Note: the PDK is modified. The flow below ran on ASAP7 with modified .lib files, in which the cells' delays, pin capacitances and power were randomly rescaled. The results are therefore not those of the original ASAP7. The other PDK files (.lef, .gds, wire RC) are unchanged.

[src/rtl/hamming_tx_pkg.sv]
// hamming_tx_pkg
// Shared types, widths and the Hamming(7,4) encode function for the transmit
// encoder. The encode function is also meant for decoder-side checkers.
//   tx_state_t        : serial framer state
//   CW_W / DATA_W     : codeword and data widths
//   hamming74_encode  : 4-bit data -> 7-bit codeword {d4,d3,d2,p4,d1,p2,p1}
//   inject_mask       : 0 -> no flip, n (1..7) -> one-hot on codeword bit n-1
package hamming_tx_pkg;

  localparam int CW_W   = 7;
  localparam int DATA_W = 4;

  typedef enum logic [1:0] {
    IDLE  = 2'd0,
    START = 2'd1,
    DATA  = 2'd2,
    STOP  = 2'd3
  } tx_state_t;

  function automatic logic [CW_W-1:0] hamming74_encode(input logic [DATA_W-1:0] d);
    logic p1, p2, p4;
    p1 = d[0] ^ d[1] ^ d[3];
    p2 = d[0] ^ d[2] ^ d[3];
    p4 = d[1] ^ d[2] ^ d[3];
    return {d[3], d[2], d[1], p4, d[0], p2, p1};
  endfunction

  function automatic logic [CW_W-1:0] inject_mask(input logic [2:0] sel);
    logic [CW_W-1:0] m;
    if (sel == 3'd0) m = '0;
    else             m = 7'd1 << (sel - 3'd1);
    return m;
  endfunction

endpackage

[src/rtl/hamming_tx_fifo2.sv]
// hamming_tx_fifo2
// Two-entry register FIFO, synchronous active-low reset.
//   clock, reset_n : clock / sync reset
//   i_push, i_wdata: write strobe and data (caller must not push when full)
//   i_pop, o_rdata : read strobe and head data (valid when not empty)
//   o_full, o_empty, o_count : occupancy derived from the registered count
module hamming_tx_fifo2 #(
  parameter int W = 7
) (
  input  logic         clock,
  input  logic         reset_n,
  input  logic         i_push,
  input  logic [W-1:0] i_wdata,
  input  logic         i_pop,
  output logic [W-1:0] o_rdata,
  output logic         o_full,
  output logic         o_empty,
  output logic [1:0]   o_count
);

  logic [W-1:0] r_mem [0:1];
  logic         r_wr_ptr;
  logic         r_rd_ptr;
  logic [1:0]   r_count;

  always_ff @(posedge clock) begin
    if (!reset_n) begin
      r_mem[0] <= '0;
      r_mem[1] <= '0;
      r_wr_ptr <= 1'b0;
      r_rd_ptr <= 1'b0;
      r_count  <= 2'd0;
    end else begin
      if (i_push) begin
        r_mem[r_wr_ptr] <= i_wdata;
        r_wr_ptr        <= ~r_wr_ptr;
      end
      if (i_pop) r_rd_ptr <= ~r_rd_ptr;
      case ({i_push, i_pop})
        2'b10:   r_count <= r_count + 2'd1;
        2'b01:   r_count <= r_count - 2'd1;
        default: r_count <= r_count;
      endcase
    end
  end

  assign o_rdata = r_mem[r_rd_ptr];
  assign o_full  = (r_count == 2'd2);
  assign o_empty = (r_count == 2'd0);
  assign o_count = r_count;

endmodule

[src/rtl/hamming_tx_encoder.sv]
// hamming_tx_encoder
// Buffers 4-bit words, Hamming(7,4)-encodes them (with optional single-bit
// error injection) and sends each codeword as a start/7 data/stop serial frame.
//   clock, reset_n : clock / sync active-low reset
//   in_valid/in_ready/in_data/in_inject : input handshake, nibble, flip select
//   code_out    : codeword of the current or last frame
//   tx_out      : serial line, idle high, LSB first, DIV clocks per bit
//   tx_busy     : frame in progress
//   frame_count : completed frames, wraps at 256
//
// state | meaning
// IDLE  | line high, waiting for a buffered word
// START | line low for DIV clocks
// DATA  | codeword bits 0..6, DIV clocks each
// STOP  | line high for DIV clocks; chains straight into START if a word waits
module hamming_tx_encoder
  import hamming_tx_pkg::*;
#(
  parameter int DIV = 4
) (
  input  logic              clock,
  input  logic              reset_n,
  input  logic              in_valid,
  output logic              in_ready,
  input  logic [DATA_W-1:0] in_data,
  input  logic [2:0]        in_inject,
  output logic [CW_W-1:0]   code_out,
  output logic              tx_out,
  output logic              tx_busy,
  output logic [7:0]        frame_count
);

  localparam logic [7:0] DIV_M1   = 8'(DIV - 1);
  localparam logic [2:0] LAST_BIT = 3'd6;

  tx_state_t       r_state;
  logic [7:0]      r_div;
  logic [2:0]      r_bit;
  logic [CW_W-1:0] r_shift;
  logic            r_tx;
  logic [CW_W-1:0] r_code;
  logic [7:0]      r_fc;
  logic            r_in_ready;

  tx_state_t       w_state_nxt;
  logic [7:0]      w_div_nxt;
  logic [2:0]      w_bit_nxt;
  logic [CW_W-1:0] w_shift_nxt;
  logic            w_tx_nxt;
  logic            w_pop;
  logic            w_push;
  logic            w_fc_inc;
  logic            w_ready_nxt;
  logic [CW_W-1:0] w_cw;
  logic [DATA_W+2:0] w_rdata;
  logic            w_full;
  logic            w_empty;
  logic [1:0]      w_count;

  assign w_push = in_valid & r_in_ready;

  hamming_tx_fifo2 #(.W(DATA_W + 3)) u_fifo (
    .clock   (clock),
    .reset_n (reset_n),
    .i_push  (w_push),
    .i_wdata ({in_inject, in_data}),
    .i_pop   (w_pop),
    .o_rdata (w_rdata),
    .o_full  (w_full),
    .o_empty (w_empty),
    .o_count (w_count)
  );

  assign w_cw = hamming74_encode(w_rdata[DATA_W-1:0]) ^ inject_mask(w_rdata[DATA_W+2:DATA_W]);

  // Ready is the registered inverse of next-cycle fullness.
  assign w_ready_nxt = !((w_full | ((w_count == 2'd1) & w_push)) & !w_pop);

  always_comb begin
    w_state_nxt = r_state;
    w_div_nxt   = r_div;
    w_bit_nxt   = r_bit;
    w_shift_nxt = r_shift;
    w_tx_nxt    = r_tx;
    w_pop       = 1'b0;
    case (r_state)
      IDLE: begin
        w_tx_nxt = 1'b1;
        if (!w_empty) begin
          w_pop       = 1'b1;
          w_state_nxt = START;
          w_div_nxt   = DIV_M1;
          w_tx_nxt    = 1'b0;
          w_shift_nxt = w_cw;
        end
      end
      START: begin
        if (r_div != 8'd0) begin
          w_div_nxt = r_div - 8'd1;
        end else begin
          w_state_nxt = DATA;
          w_div_nxt   = DIV_M1;
          w_bit_nxt   = 3'd0;
          w_tx_nxt    = r_shift[0];
          w_shift_nxt = {1'b0, r_shift[CW_W-1:1]};
        end
      end
      DATA: begin
        if (r_div != 8'd0) begin
          w_div_nxt = r_div - 8'd1;
        end else if (r_bit == LAST_BIT) begin
          w_state_nxt = STOP;
          w_div_nxt   = DIV_M1;
          w_tx_nxt    = 1'b1;
        end else begin
          w_div_nxt   = DIV_M1;
          w_bit_nxt   = r_bit + 3'd1;
          w_tx_nxt    = r_shift[0];
          w_shift_nxt = {1'b0, r_shift[CW_W-1:1]};
        end
      end
      STOP: begin
        if (r_div != 8'd0) begin
          w_div_nxt = r_div - 8'd1;
        end else if (!w_empty) begin
          w_pop       = 1'b1;
          w_state_nxt = START;
          w_div_nxt   = DIV_M1;
          w_tx_nxt    = 1'b0;
          w_shift_nxt = w_cw;
        end else begin
          w_state_nxt = IDLE;
          w_tx_nxt    = 1'b1;
        end
      end
      default: begin
        w_state_nxt = IDLE;
        w_tx_nxt    = 1'b1;
      end
    endcase
  end

  // The frame is counted on the edge that begins the final stop-bit clock.
  assign w_fc_inc = (w_state_nxt == STOP) && (w_div_nxt == 8'd0);

  always_ff @(posedge clock) begin
    if (!reset_n) begin
      r_state    <= IDLE;
      r_div      <= 8'd0;
      r_bit      <= 3'd0;
      r_shift    <= '0;
      r_tx       <= 1'b1;
      r_code     <= '0;
      r_fc       <= 8'd0;
      r_in_ready <= 1'b1;
    end else begin
      r_state    <= w_state_nxt;
      r_div      <= w_div_nxt;
      r_bit      <= w_bit_nxt;
      r_shift    <= w_shift_nxt;
      r_tx       <= w_tx_nxt;
      r_in_ready <= w_ready_nxt;
      if (w_pop)    r_code <= w_cw;
      if (w_fc_inc) r_fc   <= r_fc + 8'd1;
    end
  end

  assign in_ready    = r_in_ready;
  assign code_out    = r_code;
  assign tx_out      = r_tx;
  assign tx_busy     = (r_state != IDLE);
  assign frame_count = r_fc;

endmodule

[config.mk]
export PLATFORM = asap7
export DESIGN_NAME = hamming_tx_encoder
export DESIGN_NICKNAME = d
export VERILOG_FILES = /design/src/rtl/hamming_tx_pkg.sv /design/src/rtl/hamming_tx_fifo2.sv /design/src/rtl/hamming_tx_encoder.sv
export SDC_FILE = /design/constraint.sdc
export NUM_CORES = 1
export LEC_CHECK = 0
export BUFFER_PORTS_ARGS = -buffer_cell BUFx2_ASAP7_75t_R
export CORE_MARGIN = 1
export CORE_UTILIZATION = 25
export CORNER = TC
export CTS_CLUSTER_SIZE = 8
export DETAILED_ROUTE_END_ITERATION = 6
export PLACE_DENSITY = 0.48
export SLEW_MARGIN = 15
export SYNTH_ARGS = -nofsm -noshare
export SYNTH_HDL_FRONTEND = slang
export SYNTH_SLANG_ARGS = --single-unit
export TC_NLDM_LIB_FILES = /design/modified/asap7sc7p5t_AO_RVT_TT_nldm_211120.lib /design/modified/asap7sc7p5t_INVBUF_RVT_TT_nldm_220122.lib /design/modified/asap7sc7p5t_OA_RVT_TT_nldm_211120.lib /design/modified/asap7sc7p5t_SIMPLE_RVT_TT_nldm_211120.lib /design/modified/asap7sc7p5t_SEQ_RVT_TT_nldm_220123.lib
[constraint.sdc]
# times in ps, capacitances in fF
create_clock -name clock -period 700 [get_ports clock]
set_clock_uncertainty 5 [all_clocks]
set_input_delay 70 -clock clock [delete_from_list [all_inputs] [get_ports clock]]
set_output_delay 70 -clock clock [all_outputs]
set_load 0.5 [all_outputs]
[asap7_excerpts/config.mk]
# From asap7/config.mk (excerpt)
# A value set with ?= is a default, which the design's own settings replace.
export DONT_USE_CELLS          = *x1p*_ASAP7* *xp*_ASAP7*
export DONT_USE_CELLS          += SDF* ICG*
export PLACE_DENSITY ?= 0.60
export MIN_ROUTING_LAYER       ?= M2
export MIN_CLK_ROUTING_LAYER   ?= M4
export MAX_ROUTING_LAYER       ?= M7
[asap7_excerpts/tech.lef]
# From asap7/lef/asap7_tech_1x_201209.lef (excerpt)
LAYER M2
  TYPE ROUTING ;
  DIRECTION HORIZONTAL ;
  WIDTH 0.018 ;
  PITCH 0.045 0.036 ;
END M2
LAYER M3
  TYPE ROUTING ;
  DIRECTION VERTICAL ;
  PITCH 0.036 ;
  WIDTH 0.018 ;
END M3
LAYER M4
  TYPE ROUTING ;
  DIRECTION HORIZONTAL ;
  PITCH 0.048 ;
  WIDTH 0.024 ;
END M4
LAYER M5
  TYPE ROUTING ;
  DIRECTION VERTICAL ;
  PITCH 0.048 ;
  WIDTH 0.024 ;
END M5
LAYER M6
  TYPE ROUTING ;
  DIRECTION HORIZONTAL ;
  PITCH 0.064 ;
  WIDTH 0.032 ;
END M6
LAYER M7
  TYPE ROUTING ;
  DIRECTION VERTICAL ;
  PITCH 0.064 ;
  WIDTH 0.032 ;
  TYPE ROUTING ;
  DIRECTION VERTICAL ;
END M7
# From asap7/lef/asap7sc7p5t_28_R_1x_220121a.lef (excerpt)
SITE asap7sc7p5t
  CLASS CORE ;
  SIZE 0.054 BY 0.270 ;
END asap7sc7p5t
[asap7_excerpts/setRC.tcl]
# From asap7/setRC.tcl (excerpt)
# Resistance in kohm and capacitance in fF, per um of wire. Final timing uses extracted values instead.
set_layer_rc -layer M2 -resistance 4.62311E-02 -capacitance 1.84542E-01
set_layer_rc -layer M3 -resistance 3.63251E-02 -capacitance 1.53955E-01
set_layer_rc -layer M4 -resistance 2.03083E-02 -capacitance 1.89434E-01
set_layer_rc -layer M5 -resistance 1.93005E-02 -capacitance 1.71593E-01
set_layer_rc -layer M6 -resistance 1.18619E-02 -capacitance 1.76146E-01
set_layer_rc -layer M7 -resistance 1.25311E-02 -capacitance 1.47030E-01
set_wire_rc -signal -resistance 3.23151E-02 -capacitance 1.73323E-01
set_wire_rc -clock -resistance 5.13971E-02 -capacitance 1.44549E-01
[asap7_excerpts/modified/cells.lib]
/* modified .lib (not the original values) */
/* Excerpt of the modified library that the flow read. It holds, for a selection of cell families,
   the type with the most total area after synthesis (run 1). It also covers part of the worst setup
   path after layout (run 1). Delay tables are given for some arcs of that path, cut to the rows and
   columns near its slews and loads. Further tables are examples, with their first few index points
   only. Units and nominal conditions, the same in each file, are given once. Everything else is
   left out. */
/* /design/modified/asap7sc7p5t_AO_RVT_TT_nldm_211120.lib (modified) */
library (asap7sc7p5t_AO_RVT_TT_nldm_211120) {
  delay_model : table_lookup;
  capacitive_load_unit (1,ff);
  leakage_power_unit : "1pW";
  time_unit : "1ps";
  voltage_unit : "1V";
  input_threshold_pct_fall : 50;
  input_threshold_pct_rise : 50;
  nom_voltage : 0.7;
  output_threshold_pct_fall : 50;
  output_threshold_pct_rise : 50;
  slew_lower_threshold_pct_fall : 10;
  slew_lower_threshold_pct_rise : 10;
  slew_upper_threshold_pct_fall : 90;
  slew_upper_threshold_pct_rise : 90;
  lu_table_template (delay_template_7x7_x1) {
    variable_1 : input_net_transition;
    variable_2 : total_output_net_capacitance;
  }
  power_lut_template (power_template_7x7_x1) {
    variable_1 : input_transition_time;
    variable_2 : total_output_net_capacitance;
  }
  cell (AO21x1_ASAP7_75t_R) {
    area : 0.08748;
    leakage_power () {
      value : 154.093;
    }
    pin (Y) {
      direction : output;
      function : "(A1 * A2) + (B)";
      timing () {
        related_pin : "A2";
        timing_sense : positive_unate;
        timing_type : combinational;
        cell_rise (delay_template_7x7_x1) {
          index_1 ("40, 80");
          index_2 ("0.72, 1.44, 2.88");
          values ( \
            "20.9443, 23.7407, 28.8759", \
            "25.5538, 28.3907, 33.4814" \
          );
        }
      }
      internal_power () {
        related_pin : "B";
        when : "(!A1 * !A2)";
        rise_power (power_template_7x7_x1) {
          index_1 ("5, 10, 20");
          index_2 ("0.72, 1.44");
          values ( \
            "0.0788362, 0.0819983", \
            "0.0755914, 0.0785749", \
            "0.0724121, 0.0749266" \
          );
        }
      }
    }
    pin (A1) {
      direction : input;
      capacitance : 0.617188;
      rise_capacitance : 0.617188;
      fall_capacitance : 0.607702;
    }
    pin (A2) {
      direction : input;
      capacitance : 0.632722;
      rise_capacitance : 0.632722;
      fall_capacitance : 0.632267;
    }
    pin (B) {
      direction : input;
      capacitance : 0.633518;
      rise_capacitance : 0.626606;
      fall_capacitance : 0.633518;
    }
  }
}
/* /design/modified/asap7sc7p5t_INVBUF_RVT_TT_nldm_220122.lib (modified) */
library (asap7sc7p5t_INVBUF_RVT_TT_nldm_211120) {
  lu_table_template (delay_template_7x7_x1) {
    variable_1 : input_net_transition;
    variable_2 : total_output_net_capacitance;
  }
  cell (BUFx2_ASAP7_75t_R) {
    area : 0.0729;
    leakage_power () {
      value : 255.117;
    }
    pin (Y) {
      direction : output;
      function : "A";
      timing () {
        related_pin : "A";
        timing_sense : positive_unate;
        timing_type : combinational;
        cell_rise (delay_template_7x7_x1) {
          index_1 ("5, 10");
          index_2 ("1.44, 2.88, 5.76");
          values ( \
            "15.9394, 19.0601, 24.6836", \
            "17.6125, 20.6677, 26.3942" \
          );
        }
      }
    }
    pin (A) {
      direction : input;
      capacitance : 0.635792;
      rise_capacitance : 0.635792;
      fall_capacitance : 0.635734;
    }
  }
  cell (INVx1_ASAP7_75t_R) {
    area : 0.04374;
    leakage_power () {
      value : 75.2034;
    }
    pin (Y) {
      direction : output;
      function : "!A";
      timing () {
        related_pin : "A";
        timing_sense : negative_unate;
        timing_type : combinational;
        cell_rise (delay_template_7x7_x1) {
          index_1 ("5, 10");
          index_2 ("0.72, 1.44");
          values ( \
            "9.4628, 13.4825", \
            "11.9181, 15.9138" \
          );
        }
      }
    }
    pin (A) {
      direction : input;
      capacitance : 0.700519;
      rise_capacitance : 0.700519;
      fall_capacitance : 0.700201;
    }
  }
}
/* /design/modified/asap7sc7p5t_OA_RVT_TT_nldm_211120.lib (modified) */
library (asap7sc7p5t_OA_RVT_TT_nldm_211120) {
  lu_table_template (delay_template_7x7_x1) {
    variable_1 : input_net_transition;
    variable_2 : total_output_net_capacitance;
  }
  cell (OA211x2_ASAP7_75t_R) {
    area : 0.11664;
    leakage_power () {
      value : 305.801;
    }
    pin (Y) {
      direction : output;
      function : "(A1 * B * C) + (A2 * B * C)";
    }
    pin (A1) {
      direction : input;
      capacitance : 0.395355;
      rise_capacitance : 0.39133;
      fall_capacitance : 0.395355;
    }
    pin (A2) {
      direction : input;
      capacitance : 0.418695;
      rise_capacitance : 0.418487;
      fall_capacitance : 0.418695;
    }
    pin (B) {
      direction : input;
      capacitance : 0.318988;
      rise_capacitance : 0.318988;
      fall_capacitance : 0.313915;
    }
    pin (C) {
      direction : input;
      capacitance : 0.327608;
      rise_capacitance : 0.327608;
      fall_capacitance : 0.320643;
    }
  }
  cell (OA21x2_ASAP7_75t_R) {
    area : 0.10206;
    pin (Y) {
      direction : output;
      function : "(A1 * B) + (A2 * B)";
      timing () {
        related_pin : "A1";
        timing_sense : positive_unate;
        timing_type : combinational;
        cell_rise (delay_template_7x7_x1) {
          index_1 ("40, 80");
          index_2 ("1.44, 2.88");
          values ( \
            "37.3906, 41.791", \
            "46.5192, 51.0379" \
          );
        }
      }
    }
    pin (A1) {
      direction : input;
      capacitance : 0.449294;
      rise_capacitance : 0.443187;
      fall_capacitance : 0.449294;
    }
    pin (A2) {
      direction : input;
      capacitance : 0.473762;
      rise_capacitance : 0.472978;
      fall_capacitance : 0.473762;
    }
    pin (B) {
      direction : input;
      capacitance : 0.46385;
      rise_capacitance : 0.46385;
      fall_capacitance : 0.45774;
    }
  }
}
/* /design/modified/asap7sc7p5t_SIMPLE_RVT_TT_nldm_211120.lib (modified) */
library (asap7sc7p5t_SIMPLE_RVT_TT_nldm_211120) {
  lu_table_template (delay_template_7x7_x1) {
    variable_1 : input_net_transition;
    variable_2 : total_output_net_capacitance;
  }
  power_lut_template (power_template_7x7_x1) {
    variable_1 : input_transition_time;
    variable_2 : total_output_net_capacitance;
  }
  cell (AND2x2_ASAP7_75t_R) {
    area : 0.08748;
    leakage_power () {
      value : 356.491;
    }
    pin (Y) {
      direction : output;
      function : "(A * B)";
    }
    pin (A) {
      direction : input;
      capacitance : 0.536492;
      rise_capacitance : 0.536492;
      fall_capacitance : 0.521814;
    }
    pin (B) {
      direction : input;
      capacitance : 0.584217;
      rise_capacitance : 0.583888;
      fall_capacitance : 0.584217;
    }
  }
  cell (AND4x2_ASAP7_75t_R) {
    area : 0.11664;
    pin (Y) {
      direction : output;
      function : "(A * B * C * D)";
      timing () {
        related_pin : "B";
        timing_sense : positive_unate;
        timing_type : combinational;
        cell_rise (delay_template_7x7_x1) {
          index_1 ("5, 10, 20, 40");
          index_2 ("2.88, 5.76, 11.52");
          values ( \
            "51.8672, 62.0925, 79.428", \
            "53.3088, 63.5483, 80.8917", \
            "56.2595, 66.466, 83.8057", \
            "62.5978, 72.717, 90.0433" \
          );
        }
      }
    }
    pin (A) {
      direction : input;
      capacitance : 0.659453;
      rise_capacitance : 0.658379;
      fall_capacitance : 0.659453;
    }
    pin (B) {
      direction : input;
      capacitance : 0.611782;
      rise_capacitance : 0.611782;
      fall_capacitance : 0.599646;
    }
    pin (C) {
      direction : input;
      capacitance : 0.609038;
      rise_capacitance : 0.609038;
      fall_capacitance : 0.595442;
    }
    pin (D) {
      direction : input;
      capacitance : 0.628056;
      rise_capacitance : 0.628056;
      fall_capacitance : 0.613972;
    }
  }
  cell (NAND2x1_ASAP7_75t_R) {
    area : 0.08748;
    leakage_power () {
      value : 114.957;
    }
    pin (Y) {
      direction : output;
      function : "(!A) + (!B)";
      timing () {
        related_pin : "A";
        timing_sense : negative_unate;
        timing_type : combinational;
        cell_rise (delay_template_7x7_x1) {
          index_1 ("40, 80");
          index_2 ("5.76, 11.52");
          values ( \
            "46.3449, 70.2744", \
            "61.8477, 86.5245" \
          );
        }
      }
    }
    pin (A) {
      direction : input;
      capacitance : 0.821852;
      rise_capacitance : 0.821852;
      fall_capacitance : 0.791796;
    }
    pin (B) {
      direction : input;
      capacitance : 0.821975;
      rise_capacitance : 0.82074;
      fall_capacitance : 0.821975;
    }
  }
  cell (NOR2x1_ASAP7_75t_R) {
    area : 0.08748;
    leakage_power () {
      value : 123.915;
    }
    pin (Y) {
      direction : output;
      function : "(!A * !B)";
      timing () {
        related_pin : "A";
        timing_sense : negative_unate;
        timing_type : combinational;
        cell_rise (delay_template_7x7_x1) {
          index_1 ("5, 10, 20");
          index_2 ("0.72, 1.44");
          values ( \
            "9.78094, 12.7377", \
            "11.3655, 14.3456", \
            "13.8814, 17.1975" \
          );
        }
      }
    }
    pin (A) {
      direction : input;
      capacitance : 0.951292;
      rise_capacitance : 0.915556;
      fall_capacitance : 0.951292;
    }
    pin (B) {
      direction : input;
      capacitance : 0.966321;
      rise_capacitance : 0.966321;
      fall_capacitance : 0.963974;
    }
  }
  cell (OR3x1_ASAP7_75t_R) {
    area : 0.08748;
    leakage_power () {
      value : 211.403;
    }
    pin (Y) {
      direction : output;
      function : "(A) + (B) + (C)";
      timing () {
        related_pin : "A";
        timing_sense : positive_unate;
        timing_type : combinational;
        cell_rise (delay_template_7x7_x1) {
          index_1 ("5, 10");
          index_2 ("0.72, 1.44");
          values ( \
            "19.9571, 24.5475", \
            "22.4706, 27.0524" \
          );
        }
      }
    }
    pin (A) {
      direction : input;
      capacitance : 0.532358;
      rise_capacitance : 0.532358;
      fall_capacitance : 0.530471;
    }
    pin (B) {
      direction : input;
      capacitance : 0.497756;
      rise_capacitance : 0.487569;
      fall_capacitance : 0.497756;
    }
    pin (C) {
      direction : input;
      capacitance : 0.498013;
      rise_capacitance : 0.486876;
      fall_capacitance : 0.498013;
    }
  }
  cell (XNOR2x2_ASAP7_75t_R) {
    area : 0.16038;
    leakage_power () {
      value : 579.516;
    }
    pin (Y) {
      direction : output;
      function : "(A * B) + (!A * !B)";
      timing () {
        related_pin : "A";
        timing_sense : positive_unate;
        timing_type : combinational;
        when : "B";
        cell_rise (delay_template_7x7_x1) {
          index_1 ("5, 10, 20");
          index_2 ("1.44, 2.88, 5.76");
          values ( \
            "22.3441, 26.115, 32.5908", \
            "23.5222, 27.2926, 33.7697", \
            "25.8161, 29.574, 36.027" \
          );
        }
      }
      internal_power () {
        related_pin : "B";
        when : "!A";
        rise_power (power_template_7x7_x1) {
          index_1 ("5, 10, 20");
          index_2 ("1.44, 2.88, 5.76");
          values ( \
            "0.572938, 0.582109, 0.59112", \
            "0.568306, 0.577097, 0.585778", \
            "0.561485, 0.570276, 0.579451" \
          );
        }
      }
    }
    pin (A) {
      direction : input;
      capacitance : 0.962928;
      rise_capacitance : 0.958709;
      fall_capacitance : 0.962928;
    }
    pin (B) {
      direction : input;
      capacitance : 0.930945;
      rise_capacitance : 0.930945;
      fall_capacitance : 0.827412;
    }
  }
}
/* /design/modified/asap7sc7p5t_SEQ_RVT_TT_nldm_220123.lib (modified) */
library (asap7sc7p5t_SEQ_RVT_TT_nldm_220123) {
  lu_table_template (delay_template_7x7) {
    variable_1 : input_net_transition;
    variable_2 : total_output_net_capacitance;
  }
  power_lut_template (passive_power_template_7x1) {
    variable_1 : input_transition_time;
  }
  cell (DFFHQNx1_ASAP7_75t_R) {
    area : 0.2916;
    leakage_power () {
      value : 452.582;
    }
    pin (QN) {
      direction : output;
      function : "IQN";
      timing () {
        related_pin : "CLK";
        timing_sense : non_unate;
        timing_type : rising_edge;
        cell_fall (delay_template_7x7) {
          index_1 ("20, 40");
          index_2 ("2.88, 5.76, 11.52");
          values ( \
            "93.3733, 111.521, 141.646", \
            "101.59, 119.74, 149.888" \
          );
        }
      }
    }
    pin (CLK) {
      direction : input;
      capacitance : 0.379789;
      rise_capacitance : 0.379574;
      fall_capacitance : 0.379789;
      internal_power () {
        when : "(!D * !QN)";
        fall_power (passive_power_template_7x1) {
          index_1 ("5, 10, 20");
          values ( \
            "0.700081, 0.695894, 0.688697" \
          );
        }
      }
    }
    pin (D) {
      direction : input;
      capacitance : 0.447058;
      rise_capacitance : 0.447058;
      fall_capacitance : 0.444565;
    }
    ff (IQN,IQNN) {
      clocked_on : "CLK";
      next_state : "!D";
    }
  }
}
# results with the modified .lib
The excerpt's cells in the synthesized netlist (run 1)
Cells by type: DFFHQNx1 (number 56, area of all instances 16.330 µm²); XNOR2x2 (number 21, area of all instances 3.368 µm²); AO21x1 (number 34, area of all instances 2.974 µm²); AND2x2 (number 27, area of all instances 2.362 µm²); INVx1 (number 46, area of all instances 2.012 µm²); OA211x2 (number 16, area of all instances 1.866 µm²); NAND2x1 (number 21, area of all instances 1.837 µm²); BUFx2 (number 20, area of all instances 1.458 µm²); OA21x2 (number 12, area of all instances 1.225 µm²); NOR2x1 (number 12, area of all instances 1.050 µm²); OR3x1 (number 10, area of all instances 0.875 µm²); AND4x2 (number 6, area of all instances 0.700 µm²); other types (19) (number 72, area of all instances 8.617 µm²); total (number 353, area of all instances 44.673 µm²).

Slew, load and delay along the final worst setup path (run 1)
Loads are pin plus wire capacitance. Wire resistance can move a delay away from a plain table lookup.

Path type: reg-to-reg. Clock arrival at the launching flip-flop: 57.9 ps.

Arc by arc: DFFHQNx1 (timing arc CLK -> QN, edges rise -> fall, wire delay to the input 0.0 ps, slew at the input 29.8 ps, fanout 7, output load 5.68 fF, arc delay 114.7 ps); AND5x2 (timing arc A -> Y, edges fall -> fall, wire delay to the input 0.6 ps, slew at the input 79.0 ps, fanout 9, output load 7.89 fF, arc delay 70.4 ps); NAND2x1 (timing arc A -> Y, edges fall -> rise, wire delay to the input 0.5 ps, slew at the input 45.8 ps, fanout 9, output load 6.33 fF, arc delay 50.7 ps); OA21x2 (timing arc A1 -> Y, edges rise -> rise, wire delay to the input 0.6 ps, slew at the input 71.6 ps, fanout 2, output load 1.34 fF, arc delay 44.3 ps); AND4x2 (timing arc B -> Y, edges rise -> rise, wire delay to the input 0.1 ps, slew at the input 15.7 ps, fanout 6, output load 4.85 fF, arc delay 61.7 ps); AND5x2 (timing arc D -> Y, edges rise -> rise, wire delay to the input 0.8 ps, slew at the input 44.2 ps, fanout 5, output load 4.89 fF, arc delay 72.7 ps); AO21x1 (timing arc A2 -> Y, edges rise -> rise, wire delay to the input 0.8 ps, slew at the input 43.1 ps, fanout 1, output load 0.77 fF, arc delay 21.5 ps); AND3x2 (timing arc C -> Y, edges rise -> rise, wire delay to the input 0.1 ps, slew at the input 10.0 ps, fanout 1, output load 0.48 fF, arc delay 35.4 ps).

Arrival time: 532.7 ps. Required time: 735.0 ps. Path slack: 202.3 ps.

# results with the modified .lib
==> impl_metrics.csv, run 1 <==
group,metric,value,unit
setup_path,cp_slowest_stage_delay,115,ps
clocking,cts.path.max_buffers,2,
final_layout,fill_cells,814,
setup_path,cpMaxStageDelayCell,"DFFHQNx1",
final_layout,area_growth,9.563,%
routing,avgViaCountPerCell,6.200,
sta,worst_slack,202.3,ps
floorplan,rows,49,
clocking,numCtsBuffers,5,
floorplan,initial_core_util,25.32,%
synth,ys.flop_type,"DFFHQNx1",
final_layout,seqCellArea,16.33,um^2
power,power_leakage,79.67,nW
floorplan,die_x,15.37,um
synth,synth_area_per_cell,0.1266,um^2
synth,ys_warn_count,1,
power,powerDensity,9275,nW/um^2
global_route,gr-usage-all-layers,4.364,%
sta,setup_viol,0,
global_route,grt_max_degree,51,
clocking,hold_buffers,0,
synth,seq_area_frac_synth,36.55,%
setup_path,cp_cell_sequence,"AND5x2, NAND2x1, OA21x2, AND4x2, AND5x2, AO21x1, AND3x2",
floorplan,dieArea,236.1,um^2
flow_run,drv_cap,0,
sta,timing.slew.headroom,50.84,%
outcome,status,"finished, final reports clean",
clocking,cts-root-buf,"BUFx4",
clocking,cts_sinks,56,
sta,fin_crit,497.7,ps
global_route,grt_pass1_vias,2706,
min_path,min_path_type,"in2reg",
synth,syn_inst,353,
sta,hold_viol,0,
synth,ys_ff_latch,56,
setup_path,crit_path_end_kind,"flop",
final_layout,multi_input_area,24.73,um^2
routing,dr.first_iter.drc_count,58,
sta,clock.fmax,2.009,GHz
setup_path,start_kind,"flop",
clocking,insertion_delay,59,ps
setup_path,crit_buf_inv,0,
sta,min_period_over_period,71.10,%
synth,async_flop_share,0,%
routing,routed_wl,812,um
setup_path,path_common_cell,"AND5x2",
setup_path,crit_required,735,ps
final_layout,layout_common_cells,"DFFHQNx1 (56), INVx1 (46), AO21x1 (34)",
placement,place_ws,205.2,ps
setup_path,cp.arrival,533,ps
routing,drc_errors,0,
placement,place.gp.congestion,0.5172,
final_layout,nets,376,
synth,synth.distinct_cells,31,
final_layout,drive_gt1_share,36.51,%
setup_path,worstPathMaxFanout,9,
global_route,grt_pass1_wl,1292,um
routing,dr.pass1.iters,4,
setup_path,cp_top_family,"simple AND/OR/NAND/NOR gates",
sta,worst_pin_slew,157.3,ps
final_layout,mostFrequentLayoutCell,"DFFHQNx1",
sta,tns,0,ps
final_layout,antenna_cells,0,
clocking,cts.repair.resized,0,
clocking,cts_tree,"built",
power,ir_drop,1.801,mV
floorplan,ios,28,
clocking,cts.clk_slew.worst_paths,30,ps
routing,num_vias,2883,
placement,port_buffers,27,
clocking,postCtsSetupBuffers,0,
routing,ant_nets,0,
synth,syn_nets,363,
synth,netlist_area,44.67,um^2
clocking,htreeDepth,2,
sta,rsz0062_at_grt,"false",
sta,slew_viol_final,0,
setup_path,critPathKind,"reg2reg",
routing,avgRoutedWirePerCell,1.746,um
global_route,overflow,0,
floorplan,core_area,176.5,um^2
placement,hpwlAfterDp,573.9,um
floorplan,die_h,15.37,um
stage by stage:
step / utilization [%] / cell area [um^2] / hold slack [ps] / instances / power [mW]
2_1_floorplan: - / 44.67 / 64.35 / 353 / 0.3947
3_3_place_gp: 27.18 / 47.95 / 81.18 / 457 / 0.4132
3_5_place_dp: 27.18 / 47.95 / 81.43 / 457 / 0.4139
4_1_cts: 27.74 / 48.95 / 9.057 / 465 / 0.4575
5_1_grt: 27.74 / 48.95 / 4.100 / 465 / 0.4724
6_report: 27.74 / 48.95 / 9.543 / 465 / 0.4539
synthesized netlist by cell type, types with 3 or more instances:
| cell | number | share of area [%] |
|---|---|---|
| AND2x2 | 27 | 5.3 |
| AND2x4 | 3 | 0.98 |
| AND3x1 | 23 | 4.5 |
| AND4x2 | 6 | 1.6 |
| AO21x1 | 34 | 6.7 |
| AO22x1 | 7 | 2.1 |
| AOI21x1 | 7 | 1.8 |
| BUFx2 | 20 | 3.3 |
| DFFHQNx1 | 56 | 37 |
| INVx1 | 46 | 4.5 |
| NAND2x1 | 21 | 4.1 |
| NAND3x1 | 3 | 1.1 |
| NOR2x1 | 12 | 2.3 |
| OA211x2 | 16 | 4.2 |
| OA21x2 | 12 | 2.7 |
| OR2x2 | 3 | 0.59 |
| OR3x1 | 10 | 2.0 |
| OR4x1 | 3 | 0.69 |
| XNOR2x2 | 21 | 7.5 |
| XOR2x2 | 6 | 2.2 |
state kept, by name, summed over array words and instances, names as in the netlist, named ones only:
signal,count
u_fifo.r_mem,14
r_div,8
u_fifo.r_rd_ptr,1
frame_count,8
in_ready,1
u_fifo.r_wr_ptr,1
code_out,7
r_state,2
u_fifo.o_count,2
r_shift,7
r_bit,3
tx_out,1
power by group:
| group | internal, mW | switching [mW] |
|---|---|---|
| registers | 0.156 | 0.0194 |
| clock network | 0.0155 | 0.0312 |
| logic | 0.115 | 0.117 |
routing by layer:
metal / part of all wire, % / vias to the layer above / routed length [um] / track usage (%)
M2: 47 / 1575 / 378 / 10.10
M7: 0 / - / 0 / 0
M1: - / 1205 / - / -
M5: 2.2 / 0 / 18 / 1.222
M6: 0 / 0 / 0 / 0
M3: 46 / 81 / 372 / 8.255
M4: 5.2 / 22 / 42 / 1.738
worst paths after layout:
kind | cells past startpoint | end | slack, ps | from
worst min register to register | 2 | u_fifo.r_mem[0][1] | 83 | u_fifo.r_mem[0][1]
worst max register to register | 7 | frame_count[5] | 202 | r_div[0]
worst max-delay path | 7 | frame_count[5] | 202 | r_div[0]
worst min-delay path | 2 | u_fifo.r_mem[0][0] | 10 | in_data[0]
kinds of logic after synthesis:
group / Yosys count / synth area share, %
AO/OA/AOI/OAI: 83 / 19.81
XOR/XNOR: 27 / 9.693
buffers and inverters: 68 / 8.094
flip-flops: 56 / 36.55
AND/OR/NAND/NOR: 119 / 25.85
cell type report:
type                    instances  area share (%)
clock inverters                 3          0.9830
inverters                      47           4.230
repair buffers                 27           4.021
multi-input cells             229           50.52
clock buffers                   5           1.043
well taps                      98           5.839
flip-flops and latches         56           33.36
No activity file was read; power rests on OpenSTA's default activity.
==> run 2: changes to the inputs <==
- clock period: 700 -> 520 ps (I/O delays scaled with it)
# results with the modified .lib
==> impl_metrics.csv, run 2 (synthesized netlist as in run 1, its figures left out) <==
group,metric,value,unit
outcome,status,"finished, final reports clean",
setup_path,ff2ff_setup_slack,48,ps
setup_path,worstPathMaxFanout,9,
sta,tns,0,ps
floorplan,die_x,15.37,um
routing,ant_nets,0,
clocking,cts.clk_slew.worst_paths,29,ps
sta,fin_crit,471.9,ps
clocking,cts.path.max_buffers,2,
power,ir_drop,2.455,mV
routing,drc_errors,0,
clocking,cts.repair.resized,0,
global_route,grt_pass1_wl,1356,um
floorplan,core_area,176.5,um^2
global_route,grt_pass1_vias,2901,
routing,routed_wl,820,um
floorplan,dieArea,236.1,um^2
placement,port_buffers,27,
setup_path,r2r_cells,7,
power,finalPower,0.6229,mW
clocking,insertion_delay,58,ps
final_layout,seqCellArea,16.33,um^2
final_layout,fill_cells,806,
routing,dr.pass1.iters,4,
flow_run,drv_cap,0,
routing,avgViaCountPerCell,6.079,
sta,worst_pin_slew,116.5,ps
min_path,min_path_type,"in2reg",
global_route,gr-usage-all-layers,4.526,%
final_layout,top_register,"u_fifo.r_mem",
final_layout,mostFrequentLayoutCell,"DFFHQNx1",
power,power_leakage,84.11,nW
clocking,cts_sinks,56,
routing,num_vias,2942,
final_layout,nets,395,
final_layout,largest_reg_flops,14,
sta,min_period_over_period,90.75,%
clocking,cts_tree,"built",
sta,timing.slew.headroom,63.59,%
placement,place.gp.congestion,0.5067,
setup_path,start_kind,"flop",
sta,hold_viol,0,
final_layout,layout_common_cells,"DFFHQNx1 (56), INVx1 (46), AO21x1 (34), BUFx2 (34), AND2x2 (27)",
placement,hpwlAfterDp,590.8,um
setup_path,critPathKind,"reg2reg",
sta,setup_viol,0,
setup_path,crit_path_end_kind,"flop",
setup_path,cp.arrival,507,ps
min_path,min_path_cells,3,
global_route,overflow,0,
floorplan,initial_core_util,25.32,%
floorplan,rows,49,
power,powerDensity,12330,nW/um^2
sta,slew_viol_final,0,
routing,avgRoutedWirePerCell,1.694,um
final_layout,multi_input_area,24.73,um^2
routing,dr.first_iter.drc_count,129,
sta,rsz0062_at_grt,"false",
sta,clock.fmax,2.119,GHz
clocking,htreeDepth,2,
floorplan,die_h,15.37,um
floorplan,ios,28,
global_route,grt_max_degree,50,
final_layout,antenna_cells,0,
clocking,cts-root-buf,"BUFx4",
final_layout,drive_gt1_share,39.64,%
setup_path,crit_required,555,ps
clocking,numCtsBuffers,5,
final_layout,area_growth,13.06,%
## run 2: changes by cell type in the layout (fill, tap and decap cells not counted), sizes merged
cell / previous run / this run
BUF: 32 / 51
## run 2: timing repair
| item | CTS | global route |
|---|---|---|
| hold endpoints to repair | 14 | 0 |
| endpoints found under the setup margin | 0 | 0 |
| hold buffers | 7 | 0 |
| setup buffers | 0 | 0 |
## run 2: path summary, 6_finish.rpt
path,start,endpoint
max,r_div[2],frame_count[5]
min,in_data[3],u_fifo.r_mem[0][3]
max reg2reg,r_div[2],frame_count[5]
min reg2reg,u_fifo.r_mem[0][2],u_fifo.r_mem[0][2]
## run 2: through the flow
step	worst slack, ps	cell area, um^2	hold slack [ps]	util (%)	instances
6_report	48.11	50.51	8.242	28.62	484
5_1_grt	33.75	50.51	4.131	28.62	484
4_1_cts	47.59	50.51	7.015	28.62	484
3_5_place_dp	46.21	49.00	63.28	27.77	469
3_3_place_gp	52.89	49.00	63.03	27.77	469
2_1_floorplan	50.68	44.67	46.35	-	353
## run 2: layer usage
metal | share of wire (%) | GRT usage [%] | wire [um]
M7 | 0 | 0 | 0
M6 | 0 | 0 | 0
M5 | 2.4 | 1.275 | 20
M4 | 5.5 | 1.789 | 45
M3 | 47 | 8.556 | 387
M2 | 45 | 10.49 | 367
## run 2: cell type report
type | count | share of cell area (%)
inverter | 47 | 4.099
multi-input combinational | 229 | 48.96
sequential | 56 | 32.33
clock inverter | 3 | 0.9527
tap | 98 | 5.658
clock buffer | 5 | 1.010
timing repair buffer | 46 | 6.986
## run 2: power by group
| group | internal, mW | switching, mW | total, mW |
|---|---|---|---|
| Combinational | 0.164 | 0.168 | 0.332 |
| Sequential | 0.210 | 0.0190 | 0.229 |
| Clock | 0.0208 | 0.0413 | 0.0621 |
## run 2: critical path, stage by stage (launching register included)
cell      delay [ps]
DFFHQNx1          99
AND5x2            85
AND2x4            43
OR3x1             28
AND4x2            63
AND5x2            73
AO21x1            21
AND3x2            36
